File: src/rtl/imem_encoder_if.sv
// Bus bundle for the instruction encoder/loader.
// slave  : encoder side (takes instruction fields and pointer loads, drives byte writes and status)
// master : producer/consumer side (drives instruction fields and pointer loads, observes writes)
// Signals: load_en/load_addr (write pointer load), in_valid/in_ready + in_icode/in_ifun/in_rA/in_rB/in_valC
//          (instruction handshake), mem_we/mem_addr/mem_wdata (byte write port), wr_ptr, done, enc_err.
interface imem_encoder_if #(
   parameter int unsigned N  = 64,
   parameter int unsigned AW = 10
);
   logic          load_en;
   logic [N-1:0]  load_addr;
   logic          in_valid;
   logic          in_ready;
   logic [3:0]    in_icode;
   logic [3:0]    in_ifun;
   logic [3:0]    in_rA;
   logic [3:0]    in_rB;
   logic [N-1:0]  in_valC;
   logic          mem_we;
   logic [AW-1:0] mem_addr;
   logic [7:0]    mem_wdata;
   logic [N-1:0]  wr_ptr;
   logic          done;
   logic          enc_err;

   modport slave (
      input  load_en, load_addr, in_valid, in_icode, in_ifun, in_rA, in_rB, in_valC,
      output in_ready, mem_we, mem_addr, mem_wdata, wr_ptr, done, enc_err
   );

   modport master (
      output load_en, load_addr, in_valid, in_icode, in_ifun, in_rA, in_rB, in_valC,
      input  in_ready, mem_we, mem_addr, mem_wdata, wr_ptr, done, enc_err
   );
endinterface

File: src/rtl/imem_encoder.sv
// Y86-64 instruction encoder/loader: serializes one decoded instruction into 1..10 bytes and
// writes them one per cycle into a 1024-byte instruction memory, in the layout fetch decodes.
// Ports:
//   clk     - clock, rising edge
//   rst_n   - asynchronous active-low reset
//   io_enc  - imem_encoder_if.slave: instruction handshake, pointer load, byte write port, status
module imem_encoder (
   input  logic           clk,
   input  logic           rst_n,
   imem_encoder_if.slave  io_enc
);
   localparam int unsigned N         = 64;
   localparam int unsigned AW        = 10;
   localparam int unsigned MEM_BYTES = 1024;
   localparam int unsigned LW        = 4;

   typedef enum logic {
      IDLE = 1'b0,
      EMIT = 1'b1
   } state_t;

   state_t        r_state,     w_state_nxt;
   logic [N-1:0]  r_wr_ptr,    w_wr_ptr_nxt;
   logic [N-1:0]  r_base,      w_base_nxt;
   logic [LW-1:0] r_len,       w_len_nxt;
   logic [LW-1:0] r_idx,       w_idx_nxt;
   logic [3:0]    r_icode,     w_icode_nxt;
   logic [3:0]    r_ifun,      w_ifun_nxt;
   logic [3:0]    r_ra,        w_ra_nxt;
   logic [3:0]    r_rb,        w_rb_nxt;
   logic [N-1:0]  r_valc,      w_valc_nxt;
   logic          r_mem_we,    w_mem_we_nxt;
   logic [AW-1:0] r_mem_addr,  w_mem_addr_nxt;
   logic [7:0]    r_mem_wdata, w_mem_wdata_nxt;
   logic          r_done,      w_done_nxt;
   logic          r_enc_err,   w_enc_err_nxt;

   logic [LW-1:0] w_in_len;
   logic [N:0]    w_in_end;
   logic [LW-1:0] w_idx_inc;
   logic          w_accept;

   // Encoded length per icode; 0 marks an invalid icode.
   function automatic logic [LW-1:0] f_len(input logic [3:0] icode);
      logic [LW-1:0] len;
      case (icode)
         4'h0, 4'h1, 4'h9:             len = LW'(1);
         4'h2, 4'h6, 4'hA, 4'hB:       len = LW'(2);
         4'h7, 4'h8:                   len = LW'(9);
         4'h3, 4'h4, 4'h5:             len = LW'(10);
         default:                      len = LW'(0);
      endcase
      return len;
   endfunction

   // Byte idx of the encoded instruction; valC is stored most significant byte first.
   function automatic logic [7:0] f_byte(input logic [3:0]    icode,
                                         input logic [3:0]    ifun,
                                         input logic [3:0]    ra,
                                         input logic [3:0]    rb,
                                         input logic [N-1:0]  valc,
                                         input logic [LW-1:0] idx);
      logic [7:0] b;
      logic [2:0] k;
      k = 3'd0;
      if (idx == LW'(0)) begin
         b = {icode, ifun};
      end else begin
         case (icode)
            4'h3, 4'h4, 4'h5: begin
               if (idx == LW'(1)) begin
                  b = {ra, rb};
               end else begin
                  k = 3'(idx - LW'(2));
                  b = valc[{3'(3'd7 - k), 3'b000} +: 8];
               end
            end
            4'h7, 4'h8: begin
               k = 3'(idx - LW'(1));
               b = valc[{3'(3'd7 - k), 3'b000} +: 8];
            end
            default: b = {ra, rb};
         endcase
      end
      return b;
   endfunction

   assign io_enc.in_ready  = (r_state == IDLE) && !io_enc.load_en && rst_n;
   assign io_enc.mem_we    = r_mem_we;
   assign io_enc.mem_addr  = r_mem_addr;
   assign io_enc.mem_wdata = r_mem_wdata;
   assign io_enc.wr_ptr    = r_wr_ptr;
   assign io_enc.done      = r_done;
   assign io_enc.enc_err   = r_enc_err;

   // Range check is done one bit wider than the pointer so a huge base cannot wrap into range.
   assign w_accept  = io_enc.in_valid && io_enc.in_ready;
   assign w_in_len  = f_len(io_enc.in_icode);
   assign w_in_end  = {1'b0, r_wr_ptr} + (N+1)'(w_in_len);
   assign w_idx_inc = r_idx + LW'(1);

   // State and datapath registers.
   always_ff @(posedge clk or negedge rst_n) begin
      if (!rst_n) begin
         r_state     <= IDLE;
         r_wr_ptr    <= '0;
         r_base      <= '0;
         r_len       <= '0;
         r_idx       <= '0;
         r_icode     <= '0;
         r_ifun      <= '0;
         r_ra        <= '0;
         r_rb        <= '0;
         r_valc      <= '0;
         r_mem_we    <= 1'b0;
         r_mem_addr  <= '0;
         r_mem_wdata <= '0;
         r_done      <= 1'b0;
         r_enc_err   <= 1'b0;
      end else begin
         r_state     <= w_state_nxt;
         r_wr_ptr    <= w_wr_ptr_nxt;
         r_base      <= w_base_nxt;
         r_len       <= w_len_nxt;
         r_idx       <= w_idx_nxt;
         r_icode     <= w_icode_nxt;
         r_ifun      <= w_ifun_nxt;
         r_ra        <= w_ra_nxt;
         r_rb        <= w_rb_nxt;
         r_valc      <= w_valc_nxt;
         r_mem_we    <= w_mem_we_nxt;
         r_mem_addr  <= w_mem_addr_nxt;
         r_mem_wdata <= w_mem_wdata_nxt;
         r_done      <= w_done_nxt;
         r_enc_err   <= w_enc_err_nxt;
      end
   end

   // Next state and registered outputs. The first byte is driven at the accept edge so it is
   // visible the cycle after accept; each EMIT cycle then presents the following byte.
   always_comb begin
      w_state_nxt     = r_state;
      w_wr_ptr_nxt    = r_wr_ptr;
      w_base_nxt      = r_base;
      w_len_nxt       = r_len;
      w_idx_nxt       = r_idx;
      w_icode_nxt     = r_icode;
      w_ifun_nxt      = r_ifun;
      w_ra_nxt        = r_ra;
      w_rb_nxt        = r_rb;
      w_valc_nxt      = r_valc;
      w_mem_we_nxt    = 1'b0;
      w_mem_addr_nxt  = r_mem_addr;
      w_mem_wdata_nxt = r_mem_wdata;
      w_done_nxt      = 1'b0;
      w_enc_err_nxt   = 1'b0;

      case (r_state)
         IDLE: begin
            if (io_enc.load_en) begin
               w_wr_ptr_nxt = io_enc.load_addr;
            end else if (w_accept) begin
               if ((w_in_len == LW'(0)) || (w_in_end > (N+1)'(MEM_BYTES))) begin
                  w_enc_err_nxt = 1'b1;
               end else begin
                  w_state_nxt     = EMIT;
                  w_base_nxt      = r_wr_ptr;
                  w_len_nxt       = w_in_len;
                  w_idx_nxt       = '0;
                  w_icode_nxt     = io_enc.in_icode;
                  w_ifun_nxt      = io_enc.in_ifun;
                  w_ra_nxt        = io_enc.in_rA;
                  w_rb_nxt        = io_enc.in_rB;
                  w_valc_nxt      = io_enc.in_valC;
                  w_mem_we_nxt    = 1'b1;
                  w_mem_addr_nxt  = AW'(r_wr_ptr);
                  w_mem_wdata_nxt = {io_enc.in_icode, io_enc.in_ifun};
                  w_done_nxt      = (w_in_len == LW'(1));
               end
            end
         end
         EMIT: begin
            if (r_idx == (r_len - LW'(1))) begin
               w_state_nxt  = IDLE;
               w_wr_ptr_nxt = r_base + N'(r_len);
            end else begin
               w_idx_nxt       = w_idx_inc;
               w_mem_we_nxt    = 1'b1;
               w_mem_addr_nxt  = AW'(r_base + N'(w_idx_inc));
               w_mem_wdata_nxt = f_byte(r_icode, r_ifun, r_ra, r_rb, r_valc, w_idx_inc);
               w_done_nxt      = (w_idx_inc == (r_len - LW'(1)));
            end
         end
         default: w_state_nxt = IDLE;
      endcase
   end
endmodule

File: src/flat_wrapper.sv
// flat-port wrapper written by rule: the top's interface ports become plain ports
module imem_encoder_flat 
  (clk, rst_n, io_enc_load_en, io_enc_load_addr, io_enc_in_valid, io_enc_in_icode, io_enc_in_ifun, io_enc_in_rA, io_enc_in_rB, io_enc_in_valC, io_enc_in_ready, io_enc_mem_we, io_enc_mem_addr, io_enc_mem_wdata, io_enc_wr_ptr, io_enc_done, io_enc_enc_err);
  imem_encoder_if io_enc_i ();
  input  logic clk;
  input  logic rst_n;
  input wire logic [$bits(io_enc_i.load_en)-1:0] io_enc_load_en;
  input wire logic [$bits(io_enc_i.load_addr)-1:0] io_enc_load_addr;
  input wire logic [$bits(io_enc_i.in_valid)-1:0] io_enc_in_valid;
  input wire logic [$bits(io_enc_i.in_icode)-1:0] io_enc_in_icode;
  input wire logic [$bits(io_enc_i.in_ifun)-1:0] io_enc_in_ifun;
  input wire logic [$bits(io_enc_i.in_rA)-1:0] io_enc_in_rA;
  input wire logic [$bits(io_enc_i.in_rB)-1:0] io_enc_in_rB;
  input wire logic [$bits(io_enc_i.in_valC)-1:0] io_enc_in_valC;
  output wire logic [$bits(io_enc_i.in_ready)-1:0] io_enc_in_ready;
  output wire logic [$bits(io_enc_i.mem_we)-1:0] io_enc_mem_we;
  output wire logic [$bits(io_enc_i.mem_addr)-1:0] io_enc_mem_addr;
  output wire logic [$bits(io_enc_i.mem_wdata)-1:0] io_enc_mem_wdata;
  output wire logic [$bits(io_enc_i.wr_ptr)-1:0] io_enc_wr_ptr;
  output wire logic [$bits(io_enc_i.done)-1:0] io_enc_done;
  output wire logic [$bits(io_enc_i.enc_err)-1:0] io_enc_enc_err;
  assign io_enc_i.load_en = io_enc_load_en;
  assign io_enc_i.load_addr = io_enc_load_addr;
  assign io_enc_i.in_valid = io_enc_in_valid;
  assign io_enc_i.in_icode = io_enc_in_icode;
  assign io_enc_i.in_ifun = io_enc_in_ifun;
  assign io_enc_i.in_rA = io_enc_in_rA;
  assign io_enc_i.in_rB = io_enc_in_rB;
  assign io_enc_i.in_valC = io_enc_in_valC;
  assign io_enc_in_ready = io_enc_i.in_ready;
  assign io_enc_mem_we = io_enc_i.mem_we;
  assign io_enc_mem_addr = io_enc_i.mem_addr;
  assign io_enc_mem_wdata = io_enc_i.mem_wdata;
  assign io_enc_wr_ptr = io_enc_i.wr_ptr;
  assign io_enc_done = io_enc_i.done;
  assign io_enc_enc_err = io_enc_i.enc_err;
  imem_encoder u_core (.clk(clk), .rst_n(rst_n), .io_enc(io_enc_i));
endmodule
File: config.mk
export PLATFORM = ihp-sg13g2
export DESIGN_NAME = imem_encoder_flat
export DESIGN_NICKNAME = d
export VERILOG_FILES = /design/src/rtl/imem_encoder_if.sv /design/src/rtl/imem_encoder.sv /design/src/flat_wrapper.sv
export SDC_FILE = /design/constraint.sdc
export NUM_CORES = 1
export LEC_CHECK = 0
export ABC_AREA = 1
export BUFFER_PORTS_ARGS = -buffer_cell sg13g2_buf_2
export CAP_MARGIN = 20
export CORE_MARGIN = 30
export CORE_UTILIZATION = 40
export DETAILED_ROUTE_END_ITERATION = 16
export PLACE_DENSITY = 0.69
export SLEW_MARGIN = 0
export SYNTH_ARGS = -nofsm -noshare
export SYNTH_HDL_FRONTEND = slang
export SYNTH_SLANG_ARGS = --single-unit
File: constraint.sdc
create_clock -name clk -period 2.5 [get_ports clk]
set_input_delay 0.125 -clock clk [delete_from_list [all_inputs] [get_ports clk]]
set_output_delay 0.125 -clock clk [all_outputs]
set_load 0.03 [all_outputs]
==> Yosys cells after proc, flatten, opt, wreduce, memory -nomap -nowiden <==
Memories as Yosys holds them, arrays and structs flattened.
Index checks and enable logic that the tools add are counted.
{ "op_classes": {"n_mux": 35, "n_bitwise": 3, "eq_ne": 15, "shifts": 2, "n_reduce_logical": 12, "n_addsub": 9, "order_cmp": 1} }
{ "ops": {"columns": ["op", "count"], "rows": [
  ["2-to-1 mux 64 bit", 2],
  ["case mux 64 bit (2 select lines)", 1],
  ["variable part select 64 x 7 -> 8 bit", 2],
  ["adder 64 x 4 -> 65 bit", 1],
  ["greater-than comparator 65 x 11 -> 1 bit (second input constant)", 1],
  ["adder 64 x 4 -> 64 bit", 1],
  ["2-to-1 mux 8 bit", 6],
  ["2-to-1 mux 10 bit", 4],
  ["case mux 8 bit (2 select lines)", 2],
  ["case mux 10 bit (2 select lines)", 1],
  ["2-to-1 mux 4 bit", 4],
  ["== test 4 x 3 -> 1 bit (second input constant)", 3],
  ["2-to-1 mux 1 bit", 12],
  ["adder 10 x 4 -> 10 bit", 1],
  ["inequality test 2 bit (second input constant)", 5],
  ["== test 4 x 1 -> 1 bit (second input constant)", 2],
  ["== test 4 bit", 2],
  ["logical NOT 4 bit", 2],
  ["case mux 4 bit (2 select lines)", 1],
  ["AND reduction 4 bit", 2],
  ["subtractor 3 bit (first input constant)", 2],
  ["adder 4 x 1 -> 4 bit (second input constant)", 1],
  ["== test 4 x 2 -> 1 bit (second input constant)", 1],
  ["== test 4 bit (second input constant)", 1],
  ["other kinds (12)", 17]
]} }
{ "totals": {"mem_count": 1, "ff_bits": 237, "output_inout_bits": 86, "mem_bits_ro": 48, "in_bits": 148} }
{ "mem_list": {"columns": ["memory", "depth", "word_bits", "rd", "rd_ports_with_merged_regs", "write_ports", "line_no", "text"], "rows": [
  ["(name not given)", 16, 3, 1, 0, 0, "imem_encoder.sv:46", "case (icode)"]
]} }

==> Longest topological paths before layout <==
Gate-level depths: netlist (run 1).
{ "depth": {"depth_word": 9, "mapped_depth": 32, "mapped_depth_nobuf": 29} }

==> Worst setup path after synthesis (run 1) <==
No wires, ideal clock.
{ "synth_timing": {"path_kind": "register to register", "start": "register u_core.r_wr_ptr[0] (netlist: u_core.io_enc.wr_ptr[0])", "end": "register u_core.r_base[2]", "stages_incl_launch_ff": 27, "setup_ns": 0.124, "t_arrival_ns": 2.364, "t_required_ns": 2.376, "slack_ns": 0.012, "path_cell_list": "dfrbpq_1 -> inv_1 -> o21ai_1 -> nand2_2 -> nor3_2 -> nor2b_2 -> nor2_2 -> nand3b_1 -> nor3_2 -> nand2_2 -> nor2b_2 -> nand2_2 -> nor2_2 -> nand2_1 -> xnor2_1 -> nor2_1 -> nand2_1 -> nor2_1 -> nand2_2 -> nor2_2 -> nand3_1 -> buf_4 -> buf_16 -> buf_16 -> buf_16 -> nand2_2 -> o21ai_1"} }
{ "synth_via": {"elab_chain_cells": 5} }
{ "synth_rtl": {"columns": ["element", "line_no", "text"], "rows": [
  ["from (decl)", "imem_encoder.sv:23", "logic [N-1:0] r_wr_ptr, w_wr_ptr_nxt;"],
  ["from (signal assigned)", "imem_encoder.sv:122", "r_wr_ptr <= w_wr_ptr_nxt;"],
  ["adder 64 x 4 -> 65 bit", "imem_encoder.sv:99", "assign w_in_end = {1'b0, r_wr_ptr} + (N+1)'(w_in_len);"],
  ["greater-than comparator 65 x 11 -> 1 bit", "imem_encoder.sv:163", "if ((w_in_len == LW'(0)) || (w_in_end > (N+1)'(MEM_BYTES))) begin"],
  ["logical OR 1 bit", "imem_encoder.sv:163", null],
  ["inverter 1 bit (no line)", null, null],
  ["AND reduction 4 bit (no line)", null, null],
  ["to (signal assigned)", "imem_encoder.sv:123", "r_base <= w_base_nxt;"],
  ["to (decl)", "imem_encoder.sv:24", "logic [N-1:0] r_base, w_base_nxt;"]
]} }
No other way between the ends.
A chain may end at the register's enable or synchronous reset.

==> Worst setup path after layout (run 1) <==
{ "layout_timing": {"start": "register u_core.r_len[1]", "end": "register u_core.r_wr_ptr[3] (netlist: u_core.io_enc.wr_ptr[3])"} }
{ "layout_via": {"elab_chain_cells": 4} }
{ "layout_rtl": {"columns": ["element", "line_no", "text"], "rows": [
  ["from (decl)", "imem_encoder.sv:25", "logic [LW-1:0] r_len, w_len_nxt;"],
  ["from (signal assigned)", "imem_encoder.sv:124", "r_len <= w_len_nxt;"],
  ["branches (longest 4 deep; another with adder 64 x 4 -> 64 bit)", null, null]
]} }
Parallel ways; which one is timed is not known. The select of a mux whose other input is x is not followed.

==> impl_metrics.sql, run 1 <==
INSERT INTO impl_metrics (metric_group, metric, value, unit) VALUES
('status', 'status', 'finished with violations', ''),
('status', 'violations', 'setup timing', ''),
('drt', 'dr.first_iter.drc_count', '965', ''),
('setup_path', 'type_of_destination_of_the_critical_path', 'register', ''),
('timing', 'finalHoldViolations', '0', ''),
('setup_path', 'rr_worst_depth', '32', ''),
('yosys', 'netlist.area_leader.share', '0.446', ''),
('setup_path', 'timing.setup.critical_path_class', 'register to register', ''),
('layout', 'final_cells', '2474', ''),
('yosys', 'yosys.area_share.xor_xnor', '0.0325', ''),
('global_routing', 'grt_remaining_overflow', '0', ''),
('cts', 'clk-insertion-delay-late', '0.30', 'ns'),
('global_routing', 'tot_gr_track_use', '0.0908', ''),
('timing', 'report.final.setup_viol', '198', ''),
('setup_path', 'crit_path_frequent_cell', 'buf_1', ''),
('timing', 'max_freq', '358', 'MHz'),
('setup_path', 'critPathMaxFanout', '3', ''),
('timing', 'drv_fanout', '0', ''),
('yosys', 'synth_simple_gate_area_share', '0.265', ''),
('timing', 'layout_min_cycle_time', '2.79', 'ns'),
('drt', 'final_antenna_net_count', '0', ''),
('setup_path', 'timing.rr.end', 'u_core.io_enc.wr_ptr[3]', ''),
('placement', 'post-place-cells', '2291', ''),
('yosys', 'synthesis.area_per_instance', '14.0', 'um^2'),
('setup_path', 'crit_path_max_cell_delay', '0.21', 'ns'),
('drt', 'count_of_tritonroute_iterations_in_the_first_routing_pass', '6', ''),
('hold_path', 'hold-path-endpoint', 'u_core.r_valc[28]', ''),
('setup_path', 'regToRegStartpoint', 'u_core.r_len[1]', ''),
('cts', 'clkSinkCount', '236', ''),
('global_routing', 'first_pass_grt_wire_length', '105000', 'um'),
('cts', 'path_clk_slew', '0.03', 'ns'),
('setup_path', 'worstSetupStartpointType', 'register', ''),
('cts', 'tritoncts_clock_tree', 'done', ''),
('timing', 'rsz0062_at_grt', 'true', ''),
('yosys', 'mappedNetlistArea', '0.0259', 'mm^2'),
('timing', 'min_period_over_period', '1.12', ''),
('timing', 'report.final.slew_viol_count', '0', ''),
('setup_path', 'cp_data_required_time', '2.66', 'ns'),
('flow_run', 'max_cap_viol_count', '0', ''),
('yosys', 'yosys_warnings', '1', ''),
('cts', 'cts_max_path_buffers', '3', ''),
('layout', 'post_layout_nets', '2621', ''),
('yosys', 'yosysTopAreaCell', 'dfrbpq_1', ''),
('drt', 'wirelength', '71000', 'um'),
('cts', 'cts_buffers', '39', ''),
('power', 'finalPower', '0.00912', 'W'),
('layout', 'fillers', '3575', ''),
('setup_path', 'critical-path-slowest-cell', 'dfrbpq_2', ''),
('floorplan', 'floorplan.tapcells', '0', ''),
('timing', 'worst_slack', '-0.293', 'ns'),
('timing', 'timing.max_slew.rel_slack', '0.874', ''),
('power', 'power_leakage', '2130', 'nW'),
('layout', 'layout-area-overhead-vs-synth', '32.0', '%'),
('timing', 'clock_skews', '0.0113', 'ns'),
('cts', 'clock-root-buffer', 'buf_8', ''),
('placement', 'detailed_place_hpwl', '55900', 'um'),
('yosys', 'muxShareOfSynthArea', '0', ''),
('setup_path', 'worst-endpoint-arrival', '2.96', 'ns'),
('layout', 'regArea', '0.0116', 'mm^2'),
('drt', 'avgRoutedWirePerCell', '28.7', 'um'),
('floorplan', 'die-area', '0.0989', 'mm^2'),
('global_routing', 'grt_max_degree', '9', ''),
('layout', 'insertedDiodeCount', '0', ''),
('global_routing', 'first_global_vias', '14655', ''),
('floorplan', 'initial_core_util', '0.403', ''),
('hold_path', 'worstHoldPathType', 'input pin to register', ''),
('floorplan', 'chipWidth', '315', 'um'),
('yosys', 'synth_comb_area_leader', 'simple AND/OR/NAND/NOR gates', ''),
('placement', 'port-buffer-count', '233', ''),
('yosys', 'synth_top_flop_cell', 'dfrbpq_1', ''),
('floorplan', 'floorplan.io_pins', '234', '');
[flip-flops by register name, summed over array words and instances, names as in the netlist, 3 cells and up]
name                     count
u_core.r_idx                 4
u_core.r_valc               64
u_core.r_rb                  4
u_core.io_enc.wr_ptr        64
u_core.r_ra                  4
u_core.r_len                 3
u_core.r_ifun                4
u_core.r_icode               4
u_core.r_base               64
u_core.io_enc.mem_addr      10
u_core.io_enc.mem_wdata      8
[critical path: cells and delay by family, from the launching register on]
| family | cells | cell delay [ns] |
|---|---|---|
| AO/OA/AOI/OAI | 2 | 0.19 |
| buffers and inverters | 27 | 2.04 |
| flip-flops | 1 | 0.21 |
| AND/OR/NAND/NOR | 3 | 0.24 |
[logic make-up (layout without fill, tap and decap cells)]
kind of cell	Yosys count	in the layout
compound gates	401	401
flops	236	236
buf+inv	354	982
xor+xnor	58	58
simple gates	797	797
[power by group]
group | switching [W] | internal, W
registers | 0.0000608 | 0.00509
clock network | 0.00114 | 0.00212
logic | 0.000423 | 0.000281
total | 0.00162 | 0.00749
[layout make-up]
cell class | count | area share
inverters | 262 | 0.0423
clock inverters | 1 | 0.000318
flip-flops and latches | 236 | 0.338
multi-input cells | 1256 | 0.348
repair buffers | 678 | 0.222
clock buffers | 41 | 0.0486
[stage by stage]
step	instance area, um^2	worst slack, ns	TNS [ns]	util	hold WS (ns)
after floorplan	25900	0.0115	0	-	0.211
final	34200	-0.293	-38.30	0.532	0.0259
after global routing	34200	-0.525	-91.72	0.532	0.00103
after CTS	33500	-0.281	-42.42	0.520	0.00173
after global placement	29500	-0.573	-91.38	0.458	0.277
after detailed placement	29500	-0.603	-92.08	0.458	0.278
[cell usage after synthesis, types with 4 or more instances]
library cell  number
dfrbpq_1         236
nor2b_2            5
buf_4              5
a21o_1            31
nor2_2             8
nor4_1            14
nor2b_1           24
buf_8              6
buf_1             57
nor3_1            42
nor2_1           126
a221oi_1           4
xnor2_1           52
inv_1            259
xor2_1             6
o21ai_1          217
nand3_1          142
and2_1             7
nand2b_1          29
nand2_2           69
nor3_2            14
buf_16            13
nand2_1          285
buf_2             11
a22oi_1           66
nand4_1           20
a21oi_1           83
nand3b_1           7
[worst max-delay path by stage]
stage | end | depth (start not counted)
floorplan | u_core.r_base[2] | 26
global placement | u_core.r_valc[8] | 28
detailed placement | u_core.r_rb[2] | 27
CTS | u_core.r_valc[32] | 24
global route | u_core.r_valc[15] | 33
finish | u_core.io_enc.wr_ptr[3] | 32
[metal layers]
| metal | wire length (um) | track usage |
|---|---|---|
| Metal2 | 35400 | 0.222 |
| Metal3 | 31900 | 0.146 |
| Metal4 | 3710 | 0.00254 |
| Metal5 | 29 | 0 |
[repair_timing]
| action | in CTS | in global routing |
|---|---|---|
| resized for setup | 95 | 96 |
| setup buffers | 77 | 29 |
| endpoints found under the setup margin | 187 | 209 |
| endpoints found under the hold margin | 54 | 1 |
| hold buffers | 54 | 1 |
| pin swaps | 12 | 41 |
[layout by cell type, fill, tap and decap left out]
master         netlist  layout
nor3_1              42      35
nor3_2              14      21
nor4_2               2       4
nor2_1             126     112
nand3_1            142     142
a21oi_2              0       6
and3_1               1       1
and2_1               7       7
a221oi_1             4       4
nand4_1             20      20
nor4_1              14      12
dfrbpq_1           236     232
nand2b_1            29      29
xnor2_1             52      52
o21ai_1            217     217
inv_2                3       5
a22oi_1             66      66
a21o_1              31      31
buf_1               57     299
nor2b_1             24      23
buf_4                5       8
xor2_1               6       6
inv_8                0       1
buf_2               11     252
nor2_2               8      22
buf_16              13      61
nand2b_2             2       2
dfrbpq_2             0       4
inv_4                0       1
dlygate4sd3_1        0      55
nand3b_1             7       7
inv_1              259     256
nand2_2             69     111
a21oi_1             83      77
nand2_1            285     243
nor2b_2              5       6
buf_8                6      44
(Power assumes the default switching activity.)
==> run 2, diff against run 1 <==
- CELL_PAD_IN_SITES_DETAIL_PLACEMENT: unset -> 1
- CELL_PAD_IN_SITES_GLOBAL_PLACEMENT: unset -> 2
- CORE_UTILIZATION: 40 -> 37
- PLACE_DENSITY: 0.69 -> 0.9
- clock period: 2.5 -> 3.2 ns (I/O delays scaled with it)
==> run 2 against run 1 <==
Net effect:
- the flow now finishes without violations
- first-iteration DRC count is 35% lower
- global-route usage down 0.57 points
- power shrank 22%
- sequential share of layout area rose by 4.6 points
- design area down 12%
- die area is 6.5% higher
- combinational power shrank 34%
- sequential cell count stayed put
- clock power decreased by 21%
==> impl_metrics.sql, run 2 (synthesized netlist as in run 1, its figures left out) <==
INSERT INTO impl_metrics (metric_group, metric, value, unit) VALUES
('setup_path', 'timing.setup.critical_path_class', 'register to register', ''),
('drt', 'post-route-drc-count', '0', ''),
('global_routing', 'antenna_violations_before_repair', '0', ''),
('setup_path', 'setup.reg_to_reg.worst_slack', '0.21', 'ns'),
('status', 'status', 'finished clean', ''),
('floorplan', 'floorplan.core_area', '0.0689', 'mm^2'),
('timing', 'report.final.slew_viol_count', '0', ''),
('cts', 'path_clk_slew', '0.03', 'ns'),
('timing', 'clock_skews', '0.0118', 'ns'),
('floorplan', 'die_h', '325', 'um'),
('power', 'vdd_drop_max', '7.60', 'mV'),
('drt', 'avgRoutedWirePerCell', '32.0', 'um'),
('cts', 'cts_max_path_buffers', '3', ''),
('setup_path', 'type_of_destination_of_the_critical_path', 'register', ''),
('timing', 'finalHoldViolations', '0', ''),
('timing', 'worst_hold_slack_after_final_layout', '0.0371', 'ns'),
('cts', 'cts_buffers', '39', ''),
('global_routing', 'tot_gr_track_use', '0.0851', ''),
('timing', 'drv_fanout', '0', ''),
('placement', 'port-buffer-count', '233', ''),
('setup_path', 'cp_data_required_time', '3.36', 'ns'),
('floorplan', 'floorplan.io_pins', '234', ''),
('layout', 'insertedDiodeCount', '0', ''),
('timing', 'report.final.setup_viol', '0', ''),
('global_routing', 'grt_max_degree', '9', ''),
('setup_path', 'critPathMaxFanout', '8', ''),
('setup_path', 'worst-endpoint-arrival', '3.15', 'ns'),
('placement', 'gp_congestion', '0.563', ''),
('setup_path', 'rr_worst_depth', '25', ''),
('setup_path', 'worstSetupStartpointType', 'register', ''),
('layout', 'mostFrequentLayoutCells', 'nand2_1, inv_1, buf_2', ''),
('flow_run', 'max_cap_viol_count', '0', ''),
('cts', 'clk-insertion-delay-late', '0.30', 'ns'),
('drt', 'count_of_tritonroute_iterations_in_the_first_routing_pass', '4', ''),
('global_routing', 'first_global_vias', '14588', ''),
('drt', 'route.vias.total', '13529', ''),
('drt', 'vias_per_cell', '6.10', ''),
('floorplan', 'chipWidth', '325', 'um'),
('timing', 'layout_min_cycle_time', '2.99', 'ns'),
('power', 'power_leakage', '2360', 'nW'),
('cts', 'tritoncts_clock_tree', 'done', ''),
('timing', 'timing.max_slew.rel_slack', '0.847', ''),
('floorplan', 'floorplan.rows', '69', ''),
('timing', 'min_period_over_period', '0.935', ''),
('floorplan', 'floorplan.tapcells', '0', ''),
('layout', 'layout_commonest_cell', 'nand2_1', ''),
('timing', 'max_freq', '334', 'MHz'),
('global_routing', 'grt_remaining_overflow', '0', ''),
('drt', 'final_antenna_net_count', '0', ''),
('layout', 'ratio_of_cells_with_drive_above_1_in_the_final_layout', '0.189', ''),
('cts', 'cts-htree-levels', '3', ''),
('setup_path', 'regToRegStartpoint', 'u_core.io_enc.wr_ptr[0]', ''),
('placement', 'preCtsSetupSlack', '-0.0994', 'ns'),
('timing', 'worst_slack', '0.209', 'ns'),
('cts', 'clkSinkCount', '236', ''),
('drt', 'dr.first_iter.drc_count', '631', ''),
('cts', 'clock-root-buffer', 'buf_8', ''),
('layout', 'fillers', '4992', ''),
('hold_path', 'worstHoldPathType', 'input pin to register', ''),
('setup_path', 'timing.rr.end', 'u_core.r_valc[26]', ''),
('layout', 'layout-area-overhead-vs-synth', '16.1', '%'),
('power', 'power.density', '235', 'mW/mm^2'),
('drt', 'wirelength', '71000', 'um'),
('floorplan', 'die-area', '0.105', 'mm^2'),
('setup_path', 'critical_path.endpoint', 'u_core.r_valc[26]', ''),
('floorplan', 'initial_core_util', '0.376', ''),
('setup_path', 'cp-startpoint', 'u_core.io_enc.wr_ptr[0]', ''),
('layout', 'post_layout_nets', '2365', ''),
('placement', 'detailed_place_hpwl', '58500', 'um'),
('timing', 'worstMarginPinSlew', '0.383', 'ns'),
('global_routing', 'first_pass_grt_wire_length', '106000', 'um');
[run 2: worst max-delay path, stage by stage, from the launching register on]
cell	delay (ns)
dfrbpq_1	0.20
inv_1	0.10
o21ai_1	0.14
nand2_2	0.09
nor3_2	0.13
nor2b_2	0.08
nor2_2	0.07
nand3b_1	0.09
buf_4	0.10
nor3_2	0.17
nand2_2	0.14
nor2_2	0.12
nand2_2	0.09
nor3_2	0.15
nand2_2	0.14
nor2b_2	0.08
nor2_1	0.05
nor2_1	0.08
nand3_1	0.13
nor2b_2	0.08
nand3_1	0.09
buf_4	0.13
buf_8	0.10
buf_4	0.10
buf_1	0.12
o21ai_1	0.10
[run 2: worst min-delay path by stage]
stage	cells past startpoint	endpoint	startpoint	slack, ns
2_1_floorplan	2	u_core.io_enc.enc_err	io_enc_in_valid	0.25
5_1_grt	3	u_core.r_valc[25]	io_enc_in_valC[25]	0.0008
6_report	3	u_core.r_valc[25]	io_enc_in_valC[25]	0.04
3_5_place_dp	2	u_core.r_base[63]	u_core.r_base[63]	0.28
4_1_cts	3	u_core.r_valc[54]	io_enc_in_valC[54]	0.001
3_3_place_gp	2	u_core.r_base[37]	u_core.r_base[37]	0.27
[run 2: timing repair]
item                                    4_1_cts  5_1_grt
endpoints found under the setup margin        0      185
resized for setup                             0        7
endpoints found under the hold margin         1        2
hold buffers                                  1        2
setup buffers                                 0       10
[run 2: stage by stage]
step / cells / total power (W) / TNS (ns) / cell area [um^2] / utilization
CTS: 2206 / 0.00710 / 0 / 29900 / 0.435
finish: 2218 / 0.00709 / 0 / 30100 / 0.437
detailed placement: 2163 / 0.00453 / -6.10 / 28300 / 0.410
global route: 2218 / 0.00727 / -0.0239 / 30100 / 0.437
global placement: 2163 / 0.00452 / -0.609 / 28300 / 0.410
floorplan: 1846 / 0.00427 / 0 / 25900 / -
[run 2: layer usage]
metal   global-route usage  routed length (um)
Metal2               0.206               37600
Metal3               0.141               32400
Metal5                   0                   0
Metal4            0.000159                1040
[run 2: power breakdown]
group          internal (W)  total [W]  switching (W)
clock               0.00166    0.00259       0.000924
combinational      0.000166   0.000466       0.000299
sequential          0.00397    0.00403      0.0000581
total               0.00580    0.00709        0.00128
[run 2: final cells by class]
type	count	area, um^2	share of cell area
Multi-Input combinational cell	1256	11600	0.386
Clock buffer	41	1660	0.0553
Timing Repair Buffer	422	3800	0.126
Inverter	262	1430	0.0476
Clock inverter	1	10.9	0.000362
Sequential cell	236	11600	0.384
==> run 3, diff against run 2 <==
- ABC_CLOCK_PERIOD_IN_PS: unset -> 3200
- REMOVE_ABC_BUFFERS: unset -> 1
==> run 3 against run 2 <==
Net effect:
- critical path depth rose by 3
- combinational power rose by 2%
- clock skew rose by 0.0013 ns
- die area did not move
- non-clock buffer count rose by 34
- routed wire length rose by 1.9%
- sequential share of layout area fell by 0.80 points
- critical endpoint is now u_core.io_enc.mem_addr[8]
- largest cell class unchanged
- highest routed layer is now Metal5
==> impl_metrics.sql, run 3 (synthesized netlist as in run 1, its figures left out) <==
INSERT INTO impl_metrics (metric_group, metric, value, unit) VALUES
('layout', 'layout_commonest_cell', 'nand2_1', ''),
('power', 'finalPower', '0.00711', 'W'),
('drt', 'avgRoutedWirePerCell', '32.1', 'um'),
('cts', 'clk-insertion-delay-late', '0.30', 'ns'),
('timing', 'max_freq', '336', 'MHz'),
('drt', 'dr.first_iter.drc_count', '640', ''),
('setup_path', 'crit_path_max_cell_delay', '0.22', 'ns'),
('power', 'vdd_drop_max', '5.06', 'mV'),
('global_routing', 'globalRoutemetal4Util', '0.00131', ''),
('cts', 'path_clk_slew', '0.03', 'ns'),
('placement', 'gp_congestion', '0.533', ''),
('layout', 'post-route-cell-area', '0.0307', 'mm^2'),
('global_routing', 'first_global_vias', '14524', ''),
('setup_path', 'crit_path_frequent_cell', 'nand2_1', ''),
('global_routing', 'tot_gr_track_use', '0.0870', ''),
('floorplan', 'initial_core_util', '0.376', ''),
('floorplan', 'floorplan.io_pins', '234', ''),
('timing', 'report.final.slew_viol_count', '0', ''),
('floorplan', 'floorplan.rows', '69', ''),
('cts', 'cts_buffers', '39', ''),
('global_routing', 'grt.metal3_usage', '0.141', ''),
('setup_path', 'timing.setup.critical_path_class', 'register to register', ''),
('timing', 'rsz0062_at_grt', 'true', ''),
('placement', 'port-buffer-count', '233', ''),
('global_routing', 'grt_remaining_overflow', '0', ''),
('layout', 'final_cells', '2252', ''),
('timing', 'setup_tns', '0', 'ns'),
('cts', 'tritoncts_clock_tree', 'done', ''),
('layout', 'post_layout_nets', '2399', ''),
('floorplan', 'chipWidth', '325', 'um'),
('setup_path', 'type_of_destination_of_the_critical_path', 'register', ''),
('floorplan', 'die-area', '0.105', 'mm^2'),
('timing', 'clock_skews', '0.0131', 'ns'),
('power', 'power.density', '231', 'mW/mm^2'),
('status', 'status', 'finished clean', ''),
('timing', 'timing.max_slew.rel_slack', '0.786', ''),
('setup_path', 'worstSetupStartpointType', 'register', ''),
('setup_path', 'cp_data_required_time', '3.38', 'ns'),
('cts', 'clkSinkCount', '236', ''),
('flow_run', 'max_cap_viol_count', '0', ''),
('hold_path', 'worstHoldPathType', 'input pin to register', ''),
('timing', 'layout_min_cycle_time', '2.98', 'ns'),
('layout', 'mostFrequentLayoutCells', 'nand2_1, inv_1, buf_2', ''),
('floorplan', 'die_h', '325', 'um'),
('global_routing', 'antenna_violations_before_repair', '0', ''),
('drt', 'final_antenna_net_count', '0', ''),
('timing', 'finalHoldViolations', '0', ''),
('placement', 'detailed_place_hpwl', '58900', 'um'),
('layout', 'ratio_of_cells_with_drive_above_1_in_the_final_layout', '0.195', ''),
('drt', 'wirelength', '72400', 'um'),
('placement', 'detailed_place.area', '0.0287', 'mm^2'),
('timing', 'drv_fanout', '0', ''),
('drt', 'post-route-drc-count', '0', ''),
('layout', 'layout-area-overhead-vs-synth', '18.6', '%'),
('layout', 'regArea', '0.0116', 'mm^2'),
('timing', 'report.final.setup_viol', '0', ''),
('placement', 'preCtsSetupSlack', '-0.237', 'ns'),
('cts', 'clock-root-buffer', 'buf_8', ''),
('placement', 'post-place-cells', '2186', ''),
('timing', 'min_period_over_period', '0.930', ''),
('timing', 'worstMarginPinSlew', '0.537', 'ns'),
('floorplan', 'floorplan.core_area', '0.0689', 'mm^2'),
('power', 'power_leakage', '2320', 'nW'),
('global_routing', 'grt_max_usage_layer', 'Metal2', ''),
('cts', 'cts-htree-levels', '3', ''),
('setup_path', 'worst-endpoint-arrival', '3.16', 'ns'),
('global_routing', 'grt_use_metal2', '0.213', ''),
('drt', 'route.vias.total', '13842', ''),
('layout', 'insertedDiodeCount', '0', ''),
('drt', 'vias_per_cell', '6.15', ''),
('layout', 'area_occupied_by_multi_input_gates', '0.0116', 'mm^2'),
('drt', 'count_of_tritonroute_iterations_in_the_first_routing_pass', '5', ''),
('setup_path', 'critPathMaxFanout', '8', ''),
('layout', 'fillers', '5006', ''),
('setup_path', 'critical-path-slowest-cell', 'nand3b_1', ''),
('global_routing', 'first_pass_grt_wire_length', '108000', 'um'),
('floorplan', 'floorplan.tapcells', '0', ''),
('cts', 'cts_max_path_buffers', '3', ''),
('global_routing', 'grt_max_degree', '9', ''),
('timing', 'worst_slack', '0.223', 'ns');
-- run 3: through the flow --
stage,util,hold slack (ns)
6_report,0.446,0.0389
2_1_floorplan,-,0.246
3_3_place_gp,0.417,0.276
5_1_grt,0.446,0.00195
4_1_cts,0.444,0.000430
3_5_place_dp,0.417,0.282
-- run 3: cell type report --
class,instances,share of cell area
multi-input combinational,1256,0.378
clock buffer,41,0.0541
inverter,262,0.0467
clock inverter,1,0.000354
sequential,236,0.376
timing repair buffer,456,0.144
-- run 3: critical path: cells and delay by family (launching register included) --
kind            cells  cell delay (ns)
compound gates      1             0.11
buf+inv             6             0.63
flops               1             0.20
simple gates       21             1.92
-- run 3: power by group --
group,total [W],switching (W),internal (W)
Combinational,0.000476,0.000302,0.000173
Clock,0.00259,0.000932,0.00166
Sequential,0.00404,0.0000615,0.00397
-- run 3: final timing paths --
| path | start | slack [ns] | cells after the start | to |
|---|---|---|---|---|
| min in group asynchronous | rst_n | 0.15 | 1 | u_core.r_valc[58] |
| worst max register to register | u_core.io_enc.wr_ptr[0] | 0.22 | 28 | u_core.io_enc.mem_addr[8] |
| worst max-delay path | u_core.io_enc.wr_ptr[0] | 0.22 | 28 | u_core.io_enc.mem_addr[8] |
| worst min register to register | u_core.r_base[10] | 0.29 | 2 | u_core.r_base[10] |
| max in group asynchronous | rst_n | 1.90 | 5 | u_core.io_enc.wr_ptr[33] |
| worst min-delay path | io_enc_in_valC[44] | 0.04 | 3 | u_core.r_valc[44] |
-- run 3: timing repair --
item / 4_1_cts / 5_1_grt
gates resized for setup: 0 / 14
hold endpoints to repair: 10 / 1
pin swaps: 0 / 6
setup buffers: 2 / 11
setup endpoints to repair: 20 / 132
hold buffers: 10 / 1
-- run 3: metal layers --
metal	vias up	routed length (um)
Metal1	7056	-
Metal2	6544	38500
Metal3	238	32200
Metal4	4	1650
Metal5	-	17
